$ cat config.mk
export PLATFORM = ihp-sg13g2
export DESIGN_NAME = scoreboard_multi_warp
export DESIGN_NICKNAME = d
export VERILOG_FILES = /design/src/rtl/scb_pkg.sv /design/src/rtl/scoreboard_warp_slice.sv /design/src/rtl/scoreboard_multi_warp.sv
export SDC_FILE = /design/constraint.sdc
export NUM_CORES = 2
export LEC_CHECK = 0
export ABC_CLOCK_PERIOD_IN_PS = 2000
export BUFFER_PORTS_ARGS = -buffer_cell sg13g2_buf_2
export CELL_PAD_IN_SITES_DETAIL_PLACEMENT = 1
export CELL_PAD_IN_SITES_GLOBAL_PLACEMENT = 2
export CORE_AREA = 18 18 503 506
export DETAILED_ROUTE_END_ITERATION = 10
export DIE_AREA = 0 0 521 524
export PLACE_DENSITY_LB_ADDON = 0.15
export SETUP_SLACK_MARGIN = 0.3
export SLEW_MARGIN = 15
export SYNTH_ARGS = -nofsm -noshare
export SYNTH_HDL_FRONTEND = slang
export SYNTH_SLANG_ARGS = --single-unit
$ cat constraint.sdc
create_clock -name clk -period 2 [get_ports clk]
set_input_delay 0.3 -clock clk [delete_from_list [all_inputs] [get_ports clk]]
set_output_delay 0.3 -clock clk [all_outputs]
set_load 0.01 [all_outputs]
$ cat src/rtl/scb_pkg.sv
// Shared types and defaults for the multi-warp scoreboard.
// Optional: SCB_CLR_BYPASS_EN lets same-cycle clears release hazards.
package scb_pkg;

    localparam int REG_W           = 5;
    localparam int NUM_WARPS_DEF   = 8;
    localparam int NUM_ENTRIES_DEF = 4;
    localparam int NUM_CLR_DEF     = 3;

    typedef struct packed {
        logic [REG_W-1:0] src1;
        logic [REG_W-1:0] src2;
        logic [REG_W-1:0] dst;
        logic             src1_v;
        logic             src2_v;
        logic             dst_v;
    } scb_entry_t;

endpackage

$ cat src/rtl/scoreboard_warp_slice.sv
// One warp's scoreboard entries, hazard compare and free-slot encoder.
// SCB_CLR_BYPASS_EN folds same-cycle clears into the visible valid set.
module scoreboard_warp_slice
    import scb_pkg::*;
#(
    parameter int NUM_ENTRIES = NUM_ENTRIES_DEF,
    parameter int LOG_E       = $clog2(NUM_ENTRIES)
) (
    input  logic                   clk,
    input  logic                   rst,
    input  scb_entry_t             cand,
    input  logic                   grant,
    input  logic [NUM_ENTRIES-1:0] clr_hit,
    output logic                   full,
    output logic                   empty,
    output logic                   dependent,
    output logic [LOG_E-1:0]       free_id,
    output logic                   clr_err
);

    logic [NUM_ENTRIES-1:0] valid;
    logic [NUM_ENTRIES-1:0] valid_eff;
    logic [NUM_ENTRIES-1:0] valid_nxt;
    scb_entry_t             ent [NUM_ENTRIES];
    logic                   accept;

`ifdef SCB_CLR_BYPASS_EN
    assign valid_eff = valid & ~clr_hit;
`else
    assign valid_eff = valid;
`endif

    assign full    = &valid_eff;
    assign empty   = ~|valid_eff;
    assign accept  = grant && !full;
    assign clr_err = |(clr_hit & ~valid);

    always_comb begin
        free_id = '0;
        for (int e = NUM_ENTRIES - 1; e >= 0; e--) begin
            if (!valid_eff[e]) free_id = LOG_E'(e);
        end
    end

    always_comb begin
        dependent = 1'b0;
        for (int e = 0; e < NUM_ENTRIES; e++) begin
            if (valid_eff[e]) begin
                if (cand.src1_v && ent[e].dst_v && cand.src1 == ent[e].dst)
                    dependent = 1'b1;
                if (cand.src2_v && ent[e].dst_v && cand.src2 == ent[e].dst)
                    dependent = 1'b1;
                if (cand.dst_v && ent[e].dst_v && cand.dst == ent[e].dst)
                    dependent = 1'b1;
                if (cand.dst_v && ent[e].src1_v && cand.dst == ent[e].src1)
                    dependent = 1'b1;
                if (cand.dst_v && ent[e].src2_v && cand.dst == ent[e].src2)
                    dependent = 1'b1;
            end
        end
    end

    // clear first, so a freed slot can be refilled in the same cycle
    always_comb begin
        valid_nxt = valid & ~clr_hit;
        if (accept) valid_nxt[free_id] = 1'b1;
    end

    always_ff @(posedge clk or negedge rst) begin
        if (!rst) begin
            valid <= '0;
            for (int e = 0; e < NUM_ENTRIES; e++) ent[e] <= '0;
        end else begin
            valid <= valid_nxt;
            if (accept) ent[free_id] <= cand;
        end
    end

endmodule

$ cat src/rtl/scoreboard_multi_warp.sv
// Multi-warp scoreboard: grant/clear decode, ScbID mux and sticky errors.
// Optional: SCB_CLR_BYPASS_EN (same-cycle clear bypass, in the slices).
module scoreboard_multi_warp
    import scb_pkg::*;
#(
    parameter int NUM_WARPS   = NUM_WARPS_DEF,
    parameter int NUM_ENTRIES = NUM_ENTRIES_DEF,
    parameter int NUM_CLR     = NUM_CLR_DEF,
    parameter int LOG_W       = $clog2(NUM_WARPS),
    parameter int LOG_E       = $clog2(NUM_ENTRIES)
) (
    input  logic                       clk,
    input  logic                       rst,
    input  logic [NUM_WARPS*REG_W-1:0] src1,
    input  logic [NUM_WARPS*REG_W-1:0] src2,
    input  logic [NUM_WARPS*REG_W-1:0] dst,
    input  logic [NUM_WARPS-1:0]       src1_valid,
    input  logic [NUM_WARPS-1:0]       src2_valid,
    input  logic [NUM_WARPS-1:0]       dst_valid,
    input  logic                       issue_grant,
    input  logic [LOG_W-1:0]           issue_warp,
    input  logic [NUM_CLR-1:0]         clr_valid,
    input  logic [NUM_CLR*LOG_W-1:0]   clr_warp,
    input  logic [NUM_CLR*LOG_E-1:0]   clr_scbid,
    output logic [NUM_WARPS-1:0]       full,
    output logic [NUM_WARPS-1:0]       dependent,
    output logic [LOG_E-1:0]           ScbID_Scb_OC,
    output logic [NUM_WARPS-1:0]       warp_empty,
    output logic [1:0]                 err
);

    logic [LOG_E-1:0]     free_id [NUM_WARPS];
    logic [NUM_WARPS-1:0] clr_err;

    for (genvar w = 0; w < NUM_WARPS; w++) begin : g_warp
        scb_entry_t             cand;
        logic [NUM_ENTRIES-1:0] hit;
        logic                   gnt;

        assign cand.src1   = src1[w*REG_W +: REG_W];
        assign cand.src2   = src2[w*REG_W +: REG_W];
        assign cand.dst    = dst[w*REG_W +: REG_W];
        assign cand.src1_v = src1_valid[w];
        assign cand.src2_v = src2_valid[w];
        assign cand.dst_v  = dst_valid[w];
        assign gnt = issue_grant && (issue_warp == LOG_W'(w));

        // duplicate clears of one entry collapse into a single hit bit
        always_comb begin
            hit = '0;
            for (int p = 0; p < NUM_CLR; p++) begin
                for (int e = 0; e < NUM_ENTRIES; e++) begin
                    if (clr_valid[p]
                        && clr_warp[p*LOG_W +: LOG_W] == LOG_W'(w)
                        && clr_scbid[p*LOG_E +: LOG_E] == LOG_E'(e))
                        hit[e] = 1'b1;
                end
            end
        end

        scoreboard_warp_slice #(
            .NUM_ENTRIES (NUM_ENTRIES),
            .LOG_E       (LOG_E)
        ) u_slice (
            .clk       (clk),
            .rst       (rst),
            .cand      (cand),
            .grant     (gnt),
            .clr_hit   (hit),
            .full      (full[w]),
            .empty     (warp_empty[w]),
            .dependent (dependent[w]),
            .free_id   (free_id[w]),
            .clr_err   (clr_err[w])
        );
    end

    assign ScbID_Scb_OC = free_id[issue_warp];

    always_ff @(posedge clk or negedge rst) begin
        if (!rst) begin
            err <= '0;
        end else begin
            if (|clr_err) err[0] <= 1'b1;
            if (issue_grant && full[issue_warp]) err[1] <= 1'b1;
        end
    end

endmodule

==> metrics.md <==
| Metric | Value |
|---|---|
| Internal | 0.03413 W |
| IO buf count | between 150 and 200 |
| CP Class | primary input to output port |
| Number of fill cells in the layout | about 16000 |
| Crit-path cells | buf_2 -> buf_4 -> xor2_1 -> nor4_2 -> nand4_1 -> nand3_1 -> o21ai_1 -> nand4_1 -> buf_2 |
| Placement Setup Slack | approximately 0.05 ns |
| DRC Markers | 0 |
| Drt pass-1 iters | 5 |
| DP Wirelength | between 100000 and 150000 um |
| Seq cells post-synth | 610 |
| Final Hold Vio Count | 0 |
| Max-cap violations | 0 |
| First-pass GRT wire length | around 240000 um |
| Clock network power share | 25.2% |
| Share of power burned in registers | between 50% and 60% |
| Simple logic cell fraction of the synthesized area | approximately 11% |
| Clk Tree Root Cell | buf_16 |
| Crit. End Element | output port |
| Row count | 128 |
| P_leak | approximately 10000 nW |
| Largest net degree at the start of global routing | 17 |
| Number of synthesis warnings | 1 |
| Clk slew on worst S/H paths | 0.02 ns |
| Post-synthesis compound-gate area fraction | under 10% |
| Initial Utilization | between 20% and 30% |
| Depth of the CTS H-tree | 4 |
| Final worst slack | 0.1129 ns |
| Seq/Total Area, Yosys | 45.70% |
| Boundary Pins | around 200 |
| Worst min path class | primary input to async pin |
| Max incr delay on CP | between 0.2 and 0.3 ns |
| RSZ-0062 raised after global routing | true |
| Comb pwr share | 18.2% |
| CP Buf/Inv Count | 3 |
| FMAX | about 0.53 GHz |
| Setup TNS | 0 ns |
| Final core occ | a little under a third |
| Final period util | between 90% and 100% |
| Post-layout min period | 1.887 ns |
| Slew margin rel. | about four fifths |
| Grt total ovfl | 0 |
| Chip Width | roughly 520 um |
| Syn nets | around 3600 |
| Max Slew Vio Count | 0 |
| Total GRT Usage | roughly 8% |
| Layout net count | between 3000 and 4000 |
| Initial antenna violation count | 7 |
| CTS tree | built |
| Die span in y | between 500 and 600 um |
| Vias per cell | 6.956 |
| CP max FO | 8 |
| Status | complete, but fails checks |
| Clock Tree Buf Depth | 3 |
| Placer Congestion | roughly 0.49 |
| Largest family of logic cells by synthesized area | XOR/XNOR gates |
| P_sw | a little under 0.01 W |
| Area growth, synth to finish | 9.188% |
| Final WL | around 170000 um |
| Worst path required time | 1.70 ns |
| Clock Latency Late Sink | between 0.3 and 0.4 ns |
| Syn avg cell area | between 15 and 20 sq um |
| Wire length per cell | roughly 46 um |
| Total power | between 0.04 and 0.05 W |
| CP top delay family | simple AND/OR/NAND/NOR gates |
| Worst slew pin tran | between 0.5 and 0.6 ns |
| Sink Count | just over 600 |
| Ratio of cells with drive above 1 in the final layout | between 15 and 20% |
| Syn Inst Count | about 3400 |
| N_taps | 0 |
| Max-fanout violation count | 2 |
| CP Launch Type | primary input |
| Violated checks | fanout limit |
| Synthesized-area fraction occupied by xor and xnor cells | between 15 and 20% |
| Initial drt markers | 1017 |
| Slowest cell on crit path | nand4_1 |
| Mux contribution to synthesized area | around 16% |
| Pwr Density | roughly 620 nW/um^2 |
| Clk_skew | between 0.01 and 0.015 ns |
| Core Footprint | 234300 sq um |
| Final setup viols | 0 |
| Switching Share | around 22% |
| Critical Path AT | around 1.6 ns |
| Full die area | 273000 sq um |
| Post-Syn Area | roughly 65000 sq um |
| Cts bufs inserted | 94 |
| Yosys cell types | 38 |
| Via count | approximately 25000 |
| VDD IR max | approximately 12000 uV |
| Top_reg_cell synth | dfrbpq_1 |
| Vias in the first global route | about 28000 |
| Remaining antenna violation count | 0 |
-- flip-flops by register name (all words and copies together), names as in the netlist --
name                  flops
g_warp.u_slice.valid     32
g_warp.u_slice.ent      576
err                       2
-- power groups by stage --
stage,Clock (W),Combinational (W),Sequential (W)
2_1_floorplan,0,0.00712,0.0233
3_3_place_gp,0,0.00744,0.0248
3_5_place_dp,0,0.00756,0.0249
4_1_cts,0.0113,0.00790,0.0249
5_1_grt,0.0117,0.00879,0.0253
6_report,0.0111,0.00800,0.0249
-- cell families (layout without fill, tap and decap cells) --
family | after synthesis | in the layout
AOI/OAI and AO/OA | 139 | 139
other | 0 | 1
xor gates and xnor gates | 785 | 785
buffers and inverters | 573 | 788
and+or+nand+nor | 713 | 713
DFF | 610 | 610
muxes | 568 | 568
-- through the flow --
step / hold slack [ns] / instance area, sq um / instances
6_report: 0.1609 / 71390 / 3604
5_1_grt: 0.03078 / 71390 / 3603
4_1_cts: 0.03825 / 70890 / 3576
3_5_place_dp: 0.2888 / 65700 / 3446
3_3_place_gp: 0.2837 / 65700 / 3446
2_1_floorplan: 0.2703 / 65390 / 3388
-- routing by layer --
layer / wire length, um / share of wire (%) / vias up / global-route usage [%]
Metal2: 84230 / 50 / 12400 / 17.78
Metal1: - / - / 12390 / -
Metal3: 80910 / 48 / 265 / 13.70
Metal5: 98 / 0.059 / - / 0
Metal4: 1879 / 1.1 / 14 / 0.04560
-- repair_timing --
action / 4_1_cts / 5_1_grt
cloned: 0 / 0
endpoints found under the setup margin: 16 / 19
pin swaps: 69 / 50
hold buffers: 0 / 0
hold endpoints to repair: 0 / 0
gates resized for setup: 125 / 64
setup buffers: 32 / 27
-- cell type report --
class	instances	area (sq um)	share of cell area, %
Multi-Input combinational cell	2205	30770	43.09
Sequential cell	610	30060	42.11
Timing Repair Buffer	653	5899	8.262
Clock buffer	98	4445	6.226
Inverter	37	215.9	0.3024
Antenna cell	1	5.443	0.007624
-- final timing paths --
kind                                             from                         to  slack, ns  cells past startpoint
setup / recovery                               dst[0]               dependent[0]       0.11                      9
hold / removal                                    rst  g_warp[1].u_slice.ent[10]       0.16                      1
setup reg to reg           g_warp[7].u_slice.valid[0]   g_warp[7].u_slice.ent[7]       0.46                     10
hold reg to reg             g_warp[4].u_slice.ent[65]  g_warp[4].u_slice.ent[65]       0.30                      2
max in group asynchronous                         rst  g_warp[1].u_slice.ent[13]       0.98                      5
min in group clk                          issue_grant                     err[1]       0.16                      2
-- synthesized netlist by cell type, drive strengths merged, types with 7 or more instances --
cell | instances | area (sq um)
nor4 | 147 | 1600
a22oi | 13 | 141.0
dfrbpq | 610 | 29880
nor3 | 29 | 328.4
o21ai | 85 | 771.1
nand3 | 151 | 1370
a221oi | 8 | 116.1
and4 | 7 | 103.4
inv | 37 | 201.4
nand2b | 33 | 304.8
xnor2 | 289 | 4195
nor2 | 14 | 105.2
and2 | 12 | 108.9
a21oi | 28 | 254.0
nand2 | 47 | 348.4
or2 | 20 | 181.4
mux2 | 568 | 10310
buf | 536 | 5066
or3 | 9 | 114.3
xor2 | 496 | 7200
nor2b | 37 | 346.6
nand4 | 198 | 2156
-- cell usage in the layout, fill, tap and decap left out, types with 38 or more instances in the layout --
master / count
buf_1: 311
buf_16: 98
buf_2: 288
dfrbpq_1: 511
dfrbpq_2: 99
mux2_1: 566
nand2_1: 38
nand3_1: 151
nand4_1: 198
nor4_1: 107
nor4_2: 40
o21ai_1: 85
xnor2_1: 289
xor2_1: 496
Note: power is estimated with default switching activity, not from simulation.
